<file path="config.mk">
export PLATFORM = asap7
export DESIGN_NAME = dcp_dark_channel_win
export DESIGN_NICKNAME = d
export VERILOG_FILES = /design/src/rtl/dcp_dark_channel_win.sv
export SDC_FILE = /design/constraint.sdc
export NUM_CORES = 1
export LEC_CHECK = 0
export BUFFER_PORTS_ARGS = -buffer_cell BUFx4_ASAP7_75t_R
export CORE_AREA = 1 1 11.3 11.5
export CORNER = TC
export CTS_CLUSTER_SIZE = 16
export DETAILED_ROUTE_END_ITERATION = 8
export DIE_AREA = 0 0 12.3 12.5
export GPL_TIMING_DRIVEN = 0
export PLACE_DENSITY = 0.81
export SLEW_MARGIN = 20
export SYNTH_ARGS = -nofsm -noshare
export SYNTH_HDL_FRONTEND = slang
export SYNTH_SLANG_ARGS = --single-unit
</file>
<file path="constraint.sdc">
# times in ps, capacitances in fF
create_clock -name pixelclk -period 750 [get_ports pixelclk]
set_input_delay 112.5 -clock pixelclk [delete_from_list [all_inputs] [get_ports pixelclk]]
set_output_delay 112.5 -clock pixelclk [all_outputs]
set_load 2 [all_outputs]
</file>
<file path="src/rtl/dcp_dark_channel_win.sv">
// Dark/bright channel extractor: per-pixel min/max over colour components followed by
// a causal WIN-pixel horizontal min/max window along the current line. Fixed 3-cycle latency.
module dcp_dark_channel_win #(
    parameter int DATA_W   = 8,
    parameter int CHANNELS = 3,
    parameter int WIN      = 3
) (
    input  logic                         pixelclk,
    input  logic                         reset_n,
    input  logic                         i_mode,
    input  logic [CHANNELS*DATA_W-1:0]   i_pix,
    input  logic                         i_data_valid,
    input  logic                         i_line_start,
    output logic [DATA_W-1:0]            o_dark,
    output logic                         o_data_valid,
    output logic                         o_line_start
);

    logic              mode_lat;
    logic              eff_mode;
    logic [DATA_W-1:0] pix_red;
    logic [DATA_W-1:0] comp;

    logic              s1_val;
    logic              s1_ls;
    logic              s1_mode;
    logic [DATA_W-1:0] s1_data;

    logic              s2_val;
    logic              s2_ls;
    logic              s2_mode;
    logic [DATA_W-1:0] win_val [WIN];
    logic [WIN-1:0]    win_occ;
    logic [DATA_W-1:0] win_red;

    // A line-start pixel uses its own i_mode; every other pixel follows the latched line mode.
    assign eff_mode = (i_data_valid && i_line_start) ? i_mode : mode_lat;

    // NOTE: every variable assigned in always_comb gets a default first, so no latch is inferred.
    always_comb begin
        pix_red = i_pix[DATA_W-1:0];
        comp    = '0;
        for (int k = 1; k < CHANNELS; k++) begin
            comp = i_pix[k*DATA_W +: DATA_W];
            if (eff_mode ? (comp > pix_red) : (comp < pix_red))
                pix_red = comp;
        end
    end

    // Unoccupied slots start from the identity value so they never win the compare.
    always_comb begin
        win_red = s2_mode ? '0 : '1;
        for (int i = 0; i < WIN; i++) begin
            if (win_occ[i] && (s2_mode ? (win_val[i] > win_red) : (win_val[i] < win_red)))
                win_red = win_val[i];
        end
    end

    // NOTE: sequential state uses non-blocking assignments only, so all stages update together.
    always_ff @(posedge pixelclk or negedge reset_n) begin
        if (!reset_n) begin
            mode_lat <= 1'b0;
            s1_val   <= 1'b0;
            s1_ls    <= 1'b0;
            s1_mode  <= 1'b0;
            s1_data  <= '0;
        end else begin
            if (i_data_valid && i_line_start)
                mode_lat <= i_mode;
            s1_val  <= i_data_valid;
            s1_ls   <= i_data_valid & i_line_start;
            s1_mode <= eff_mode;
            s1_data <= i_data_valid ? pix_red : '0;
        end
    end

    // NOTE: the window is a handful of registers, not a RAM, so it is cleared by reset
    // to guarantee no pre-reset pixel can leak into the first line.
    always_ff @(posedge pixelclk or negedge reset_n) begin
        if (!reset_n) begin
            s2_val  <= 1'b0;
            s2_ls   <= 1'b0;
            s2_mode <= 1'b0;
            win_occ <= '0;
            for (int i = 0; i < WIN; i++)
                win_val[i] <= '0;
        end else begin
            s2_val  <= s1_val;
            s2_ls   <= s1_ls;
            if (s1_val) begin
                s2_mode    <= s1_mode;
                win_val[0] <= s1_data;
                win_occ[0] <= 1'b1;
                for (int i = 1; i < WIN; i++) begin
                    win_val[i] <= win_val[i-1];
                    win_occ[i] <= win_occ[i-1] & ~s1_ls;
                end
            end
        end
    end

    always_ff @(posedge pixelclk or negedge reset_n) begin
        if (!reset_n) begin
            o_dark       <= '0;
            o_data_valid <= 1'b0;
            o_line_start <= 1'b0;
        end else begin
            o_dark       <= s2_val ? win_red : '0;
            o_data_valid <= s2_val;
            o_line_start <= s2_val & s2_ls;
        end
    end

endmodule

</file>
==> flow_summary.ini, run 1 <==
[run_status]
status = finished, final reports clean

[synthesis]
synth_cell_types = 47
post-synth-top-area-fraction_pct = 34.1
synthCells = 398
async_flop_share_pct = 100
synth.area.top_cells = DFFASRHQNx1 (34%), NAND2x1 (6.5%), OA211x2 (5.4%)
synth_seq_area_share_pct = 34.1
synth_ff_type = DFFASRHQNx1
synth_area_leader_cell = DFFASRHQNx1
syn-cell-area_sq_um = 56.6
ys_warn_count = 1
synth-seq-cells = 51
avgSynthCellArea_sq_um = 0.142

[sta]
min_period_over_period_pct = 86.3
max-slew-margin-rel_pct = 58.9
fin_tns_setup_ps = 0
final.setup_skew_ps = 6.45
rsz0062_at_grt = false
worst_slew_pin_slew_ps = 132
hold_viol_final = 0
drv_slew = 0
holdWs_ps = 48.7
max_freq_mhz = 1540
finalCriticalPeriod_ps = 648
setup_violations = 0

[setup_path]
path_cells = AND4x1 -> AND5x1 -> BUFx6f -> AOI211x1 -> NAND2x1 -> AND5x2 -> AO211x2 -> OAI21x1 -> BUFx6f -> AO21x1 -> AND2x2 -> OR4x1 -> OA211x2 -> BUFx6f -> AOI21x1 -> OA211x2
worstPathMaxFanout = 10
cp-end-kind = flip-flop
crit_path_max_incr_delay_ps = 86
crit_slowest_cell = DFFASRHQNx1
path_class = flip-flop to flip-flop
worstSetupStartpointType = flip-flop
cp_common_cell = BUFx6f
rrSetupSlack_ps = 102
cp.arrival_ps = 691
required_ps = 793

[clock_tree]
cts-root-buf = BUFx2
clock_latency_ps = 58
cts_setup_buffers = 0
cts.sinks = 51
ctsResizeCount = 0
cts_max_level = 2
cts_tree = done
cts_made_buffers = 5
path_clk_slew_ps = 48
holdBufCountCts = 0
clockBufferDepth = 2

[cells_and_area]
fillers = 546
area_growth_pct = 15.9
fin_util_pct = 62.4
drive_gt1_share_pct = 37.7
final_cell_mix = INVx1 (51), DFFASRHQNx1 (51), TIEHIx1 (51)
num_antenna_cells = 0
nNetsFinal = 522

[detailed_routing]
wirelength_microns = 1030
num_vias = 3957
drt_iter0_markers = 121
wire_per_inst_microns = 1.81
vias_per_cell = 6.94
drc = 0
postRouteAntennaNets = 0
dr.pass1.iters = 3

[global_routing]
grt_max_degree = 52
track_usage_pct = 8.64
grt_pass1_wl_microns = 1740
grt_pass1_vias = 3858
grt_overflow_total = 0

[floorplanning]
core_sq_um = 105
die_area_sq_um = 154
row_count = 38
io_pins = 39
die_height_microns = 12.5
fp.dieW_microns = 12.3
floorplan.initialDensity_pct = 53.8

[job]
drv_cap = 0

[placement]
port_buffers = 38
gp_congestion = 0.590
dp_hpwl_microns = 834

[power_and_ir_drop]
vdd_drop_max_mv = 1.67
intPower_w = 0.000175
p_total_w = 0.000291
p_per_area_mw_per_mm2 = 4430
switching_power_w = 0.000116
combPwrFrac_pct = 53.1
power_leakage_nw = 43.0
clockPowerShare_pct = 13.5
swShare_pct = 39.9
seqPwrFrac_pct = 33.3

[worst_hold_path]
hold_class = flip-flop to flip-flop
through the flow:
| stage | cell area, sq um | setup slack, ps | cells |
|---|---|---|---|
| 5_1_grt | 65.6 | 80.4 | 570 |
| 2_1_floorplan | 58.8 | 158 | 448 |
| 3_5_place_dp | 64.9 | 112 | 562 |
| 4_1_cts | 65.6 | 105 | 570 |
| 3_3_place_gp | 64.9 | 118 | 562 |
| 6_report | 65.6 | 102 | 570 |
final timing paths:
path	start	to	cells past startpoint
worst min-delay path	s2_ls$_DFF_PN0_	o_line_start$_DFF_PN0_	1
worst max-delay path	win_val[19]$_DFFE_PN0P_	o_dark[0]$_DFF_PN0_	16
max in group asynchronous	reset_n	win_val[11]$_DFFE_PN0P_	1
worst min register to register	s2_ls$_DFF_PN0_	o_line_start$_DFF_PN0_	1
min in group asynchronous	reset_n	win_val[5]$_DFFE_PN0P_	1
worst max register to register	win_val[19]$_DFFE_PN0P_	o_dark[0]$_DFF_PN0_	16
power by group through the flow:
| stage | clock network (W) | registers, W | logic [W] |
|---|---|---|---|
| after detailed placement | 0 | 0.0000994 | 0.000154 |
| final | 0.0000393 | 0.0000968 | 0.000154 |
| after floorplan | 0 | 0.0000971 | 0.000129 |
| after global routing | 0.0000418 | 0.0000977 | 0.000161 |
| after CTS | 0.0000398 | 0.0000969 | 0.000154 |
| after global placement | 0 | 0.0000992 | 0.000152 |
synthesized netlist by cell type, types with 2 or more instances:
cell type / count
AO32x1: 2
OA211x2: 26
AND5x1: 3
DFFASRHQNx1: 51
BUFx6f: 5
OA31x2: 4
XNOR2x1: 4
OA21x2: 25
INVx1: 51
XNOR2x2: 13
OAI22x1: 4
AO22x1: 4
NAND2x1: 42
AND2x2: 19
AND4x1: 6
AO21x1: 17
OR3x1: 8
AOI211x1: 5
AO31x2: 2
MAJx2: 4
AOI21x1: 24
NAND3x1: 4
AO211x2: 12
XOR2x2: 3
OAI21x1: 8
BUFx2: 7
OR2x2: 5
OR4x1: 2
AND3x1: 10
OA22x2: 5
NOR3x1: 2
NOR2x1: 6
sequential cells by signal, indices dropped and copies added (netlist names), 3 cells and up:
register and cells:
win_occ 3, o_dark 8, win_val 24, s1_data 8
cell type report:
class | count | area (sq um) | area share (%)
plain buffers | 14 | 1.44 | 2.20
clock buffers | 7 | 0.612 | 0.933
clock inverters | 1 | 0.102 | 0.155
inverters | 52 | 2.33 | 3.55
multi-input cells | 280 | 33.5 | 51.0
flip-flops and latches | 51 | 19.3 | 29.5
well taps | 76 | 2.22 | 3.38
tie cells | 51 | 2.23 | 3.40
repair buffers | 38 | 3.88 | 5.91
layer usage:
metal | wire [microns] | global-route usage, % | up-vias | part of all wire (%)
M6 | 0 | 0 | 0 | 0
M4 | 71 | 2.07 | 28 | 6.9
M2 | 345 | 16.4 | 2221 | 33
M5 | 26 | 2.37 | 0 | 2.5
M1 | - | - | 1537 | -
M7 | 0 | 0 | - | 0
M3 | 591 | 20.7 | 171 | 57
cells by family after synthesis:
| group | after synthesis | share of synthesized area [%] |
|---|---|---|
| AOI/OAI and AO/OA | 143 | 33.1 |
| xor gates and xnor gates | 20 | 5.77 |
| adders and majority gates | 5 | 1.18 |
| buffers and inverters | 66 | 6.67 |
| DFF | 51 | 34.1 |
| other | 1 | 0.0772 |
| and+or+nand+nor | 112 | 19.0 |
worst max-delay path, delay by kind of cell, from the launching register on:
kind            cells  cell delay, ps
buf+inv             3              76
simple gates        6             232
compound gates      7             231
flops               1              86
Power figures use the tool's default switching activity.
==> run 2, diff against run 1 <==
PLACE_DENSITY = 0.71   (was 0.81)
==> run 2 against run 1 <==
Net effect: combinational power hardly changed; clock skew increased by 0.38 ps; register-to-register slack better by 10 ps; largest power group unchanged; routed wire length up 1.6%; sequential power hardly changed; non-clock buffer count unchanged; critical endpoint is now o_dark[3]$_DFF_PN0_; count of clock-buffer cells in the layout is 1 lower; utilization is 0.069 points lower; design area shrank 0.11%; clock power shrank 5.6%; first-iteration DRC count is 7.4% lower; via count fell by 3.1%.
==> flow_summary.ini, run 2 (synthesis results as in run 1) <==
[clock_tree]
clock_latency_ps = 62
clockBufferDepth = 2
cts_made_buffers = 5
holdBufCountCts = 0
cts_max_level = 2
path_clk_slew_ps = 48
cts.sinks = 51
cts-root-buf = BUFx2
cts_tree = done
cts_setup_buffers = 0
ctsResizeCount = 0

[worst_hold_path]
hold_class = flip-flop to flip-flop
hold_end = win_val[23]$_DFFE_PN0P_
hp-start = s1_data[7]$_DFF_PN0_
whs_path_depth = 1

[sta]
worst_slew_pin_slew_ps = 118
fin_tns_setup_ps = 0
max_freq_mhz = 1570
max-slew-margin-rel_pct = 63.1
min_period_over_period_pct = 85.0
hold_viol_final = 0
setup_violations = 0
drv_slew = 0
finalCriticalPeriod_ps = 638
rsz0062_at_grt = false
final.setup_skew_ps = 6.83

[detailed_routing]
wirelength_microns = 1050
vias_per_cell = 6.73
drc = 0
wire_per_inst_microns = 1.84
drt_iter0_markers = 112
num_vias = 3836
postRouteAntennaNets = 0
dr.pass1.iters = 4

[global_routing]
grt_overflow_total = 0
grt_pass1_vias = 3707
track_usage_pct = 8.68
grt_max_degree = 52
grt_pass1_wl_microns = 1720

[setup_path]
worstSetupStartpointType = flip-flop
regToRegStartpoint = win_val[22]$_DFFE_PN0P_
r2r_end = o_dark[3]$_DFF_PN0_
worstPathMaxFanout = 10
required_ps = 795
cp-end-kind = flip-flop
cp.arrival_ps = 683
r2r_cells = 17
path_class = flip-flop to flip-flop
rrSetupSlack_ps = 112

[floorplanning]
die_area_sq_um = 154
core_sq_um = 105
io_pins = 39
die_height_microns = 12.5
floorplan.initialDensity_pct = 53.8
fp.dieW_microns = 12.3
row_count = 38

[power_and_ir_drop]
clockPowerShare_pct = 12.9
combPwrFrac_pct = 53.4
swShare_pct = 40.5
seqPwrFrac_pct = 33.7
power_leakage_nw = 42.9
p_per_area_mw_per_mm2 = 4380
vdd_drop_max_mv = 1.70
intPower_w = 0.000171
p_total_w = 0.000287
switching_power_w = 0.000116

[cells_and_area]
num_antenna_cells = 0
area_growth_pct = 15.8
largest_reg_flops = 24
largest_register = win_val
design_area_sq_um = 65.6
nNetsFinal = 522
drive_gt1_share_pct = 37.7
final_cell_mix = INVx1 (51), DFFASRHQNx1 (51), TIEHIx1 (51)
reg_top3 = win_val x24, o_dark x8, s1_data x8
fin_cells = 570

[placement]
dp.cells = 562
dp_hpwl_microns = 861
port_buffers = 38
postPlaceCellArea_sq_um = 64.9
gp_congestion = 0.616

[job]
drv_cap = 0

[run_status]
status = finished, final reports clean
==> run 2: cell type report <==
cell class                      count  area, sq um
Buffer                             14         1.44
Clock buffer                        6        0.437
Clock inverter                      2        0.204
Fill cell                         597         39.7
Inverter                           52         2.33
Multi-Input combinational cell    280         33.5
Sequential cell                    51         19.3
Tap cell                           76         2.22
Tie cell                           51         2.23
Timing Repair Buffer               38         3.88
==> run 2: worst max path at each step <==
stage | start | end | slack, ps
6_report | win_val[22]$_DFFE_PN0P_ | o_dark[3]$_DFF_PN0_ | 112
5_1_grt | win_val[22]$_DFFE_PN0P_ | o_dark[4]$_DFF_PN0_ | 91
3_5_place_dp | win_val[22]$_DFFE_PN0P_ | o_dark[4]$_DFF_PN0_ | 120
4_1_cts | win_val[22]$_DFFE_PN0P_ | o_dark[4]$_DFF_PN0_ | 111
2_1_floorplan | win_val[22]$_DFFE_PN0P_ | o_dark[0]$_DFF_PN0_ | 158
3_3_place_gp | win_val[22]$_DFFE_PN0P_ | o_dark[6]$_DFF_PN0_ | 124
==> run 2: per-layer routing <==
metal / wire [microns] / part of all wire, % / vias up / GRT usage (%)
M5: 14 / 1.3 / 0 / 1.73
M6: 0 / 0 / 0 / 0
M4: 68 / 6.5 / 20 / 1.86
M1: - / - / 1538 / -
M7: 0 / 0 / - / 0
M3: 619 / 59 / 146 / 21.7
M2: 348 / 33 / 2132 / 16.2
==> run 2: per-stage QoR <==
step / hold slack (ps) / util [%] / worst slack (ps)
4_1_cts: 48.6 / 62.3 / 111
6_report: 48.3 / 62.3 / 112
3_3_place_gp: 50.0 / 61.7 / 124
2_1_floorplan: 49.4 / - / 158
3_5_place_dp: 52.0 / 61.7 / 120
5_1_grt: 50.5 / 62.3 / 90.6
==> run 2: worst max-delay path, cell delays in order (launching register included) <==
cell and delay, ps:
DFFASRHQNx1 90, AND4x1 36, AND5x1 44, BUFx6f 25, AOI211x1 26, XNOR2x1 36, OA211x2 39, AO21x1 23
BUFx6f 21, OAI21x1 20, BUFx6f 28, AOI21x1 20, XNOR2x1 33, OR4x1 45, OA211x2 36, BUFx6f 23
AOI21x1 34, OA211x2 38
==> run 2: power by group through the flow <==
| stage | Combinational, W | Sequential, W | Clock [W] |
|---|---|---|---|
| floorplan | 0.000129 | 0.0000971 | 0 |
| global placement | 0.000152 | 0.0000992 | 0 |
| detailed placement | 0.000154 | 0.0000996 | 0 |
| CTS | 0.000154 | 0.0000970 | 0.0000382 |
| global route | 0.000161 | 0.0000980 | 0.0000399 |
| finish | 0.000153 | 0.0000969 | 0.0000371 |
==> run 3, diff against run 2 <==
BUFFER_PORTS_ARGS = unset   (was -buffer_cell BUFx4_ASAP7_75t_R)
DONT_BUFFER_PORTS = 1   (was unset)
PLACE_DENSITY = 0.68   (was 0.71)
clock period = 720 ps   (was 750 ps; I/O delays follow)
==> run 3 against run 2 <==
Net effect: die area unchanged; sequential share of layout area up 1.8 points; sequential power up 4%; via count down 2.1%; setup slack worse by 37 ps; power up 0.42%; fmax down 1.1%.
==> flow_summary.ini, run 3 (synthesis results as in run 1) <==
[run_status]
status = finished, final reports clean

[sta]
rsz0062_at_grt = false
min_period_over_period_pct = 89.5
max-slew-margin-rel_pct = 70.5
drv_slew = 0
final.setup_skew_ps = 7.72
finalCriticalPeriod_ps = 645
setup_violations = 0
fin_tns_setup_ps = 0
worst_slew_pin_slew_ps = 94.3
max_freq_mhz = 1550
hold_viol_final = 0

[cells_and_area]
drive_gt1_share_pct = 32.5
reg_top3 = win_val x24, o_dark x8, s1_data x8
area_growth_pct = 9.01
largest_reg_flops = 24
num_antenna_cells = 0
nNetsFinal = 484
fin_cells = 532
largest_register = win_val
fillers = 580
final_cell_mix = INVx1 (51), DFFASRHQNx1 (51), TIEHIx1 (51)

[detailed_routing]
num_vias = 3755
vias_per_cell = 7.06
postRouteAntennaNets = 0
wirelength_microns = 1040
drc = 0
drt_iter0_markers = 102
dr.pass1.iters = 3
dr_wl_m4_microns = 78
wire_per_inst_microns = 1.95
m2_length_microns = 353
routed.top_layer = M5
wl_m3_microns = 574

[power_and_ir_drop]
p_total_w = 0.000289
power_leakage_nw = 38.2
p_per_area_mw_per_mm2 = 4670
vdd_drop_max_mv = 1.72

[clock_tree]
clock_latency_ps = 62
cts_max_level = 2
ctsResizeCount = 0
cts_setup_buffers = 0
path_clk_slew_ps = 54
clockBufferDepth = 2
holdBufCountCts = 0
cts_made_buffers = 5
cts-root-buf = BUFx2
cts.sinks = 51
cts_tree = done

[floorplanning]
row_count = 38
fp.dieW_microns = 12.3
die_height_microns = 12.5
core_sq_um = 105
die_area_sq_um = 154
floorplan.initialDensity_pct = 53.8
io_pins = 39

[global_routing]
grt_pass1_wl_microns = 1720
grt_overflow_total = 0
grt_max_degree = 52
grt_pass1_vias = 3602
track_usage_pct = 8.71

[placement]
dp.cells = 524
gp_congestion = 0.581
port_buffers = 0
dp_hpwl_microns = 831

[worst_hold_path]
hold_class = input port to asynchronous set/reset pin

[setup_path]
path_class = flip-flop to flip-flop
cp_common_cell = BUFx6f
crit_path_max_incr_delay_ps = 89
crit_buf_inv = 4
crit_family = compound AO/OA/AOI/OAI gates
cp.arrival_ps = 691
required_ps = 766
crit_slowest_cell = DFFASRHQNx1
cp-end-kind = flip-flop
path_cells = AND4x1 -> AND5x1 -> BUFx6f -> AOI211x1 -> XNOR2x1 -> OA211x2 -> AO21x1 -> BUFx6f -> OAI21x1 -> BUFx6f -> AOI21x1 -> XNOR2x1 -> OR4x1 -> OA211x2 -> BUFx6f -> AOI21x1 -> OA211x2
worstSetupStartpointType = flip-flop
worstPathMaxFanout = 10

[job]
drv_cap = 0
run 3: cell types whose count changed in the layout (fill, tap and decap cells not counted), sizes merged:
cell | before | now
BUF | 58 | 19
INV | 54 | 55
run 3: worst register-to-register path: stages (launching register included):
cell         delay, ps
DFFASRHQNx1         89
AND4x1              36
AND5x1              44
BUFx6f              25
AOI211x1            27
XNOR2x1             37
OA211x2             39
AO21x1              23
BUFx6f              21
OAI21x1             22
BUFx6f              29
AOI21x1             22
XNOR2x1             35
OR4x1               45
OA211x2             36
BUFx6f              23
AOI21x1             37
OA211x2             40
run 3: power breakdown:
part	internal [W]	leakage, nW	switching, W
logic	0.0000717	28.5	0.0000746
clock network	0.0000103	0.776	0.0000310
registers	0.0000872	8.99	0.0000138
run 3: final timing paths:
check / start / to / slack (ps) / cells after the start
min: reset_n / win_val[6]$_DFFE_PN0P_ / 12 / 0
max: win_val[22]$_DFFE_PN0P_ / o_dark[6]$_DFF_PN0_ / 75 / 17
max in group asynchronous: reset_n / win_occ[1]$_DFFE_PN0P_ / 678 / 0
min in group pixelclk: i_data_valid / s1_val$_DFF_PN0_ / 20 / 0
min reg2reg: s2_ls$_DFF_PN0_ / o_line_start$_DFF_PN0_ / 48 / 1
max reg2reg: win_val[22]$_DFFE_PN0P_ / o_dark[6]$_DFF_PN0_ / 75 / 17
run 3: cell type report:
type	instances	area (sq um)	share of cell area (%)
multi-input combinational	280	33.5	54.2
sequential	51	19.3	31.3
clock inverter	3	0.335	0.543
inverter	52	2.33	3.78
tap	76	2.22	3.59
clock buffer	5	0.365	0.590
tie	51	2.23	3.61
buffer	14	1.44	2.34
run 3: layer usage:
| layer | GRT usage [%] | vias to the layer above |
|---|---|---|
| M4 | 2.64 | 22 |
| M7 | 0 | - |
| M6 | 0 | 0 |
| M5 | 2.06 | 0 |
| M1 | - | 1464 |
| M2 | 16.9 | 2122 |
| M3 | 20.3 | 147 |
run 3: metrics by stage:
step                      instance area (sq um)  utilization (%)  worst slack [ps]  hold slack (ps)
after floorplan                            58.8                -               128             49.4
after global placement                     61.0             58.0              91.5             51.2
after detailed placement                   61.0             58.0              83.7             51.0
after CTS                                  61.7             58.7              77.8             9.77
after global routing                       61.7             58.7              56.3             7.71
final                                      61.7             58.7              75.3             12.0
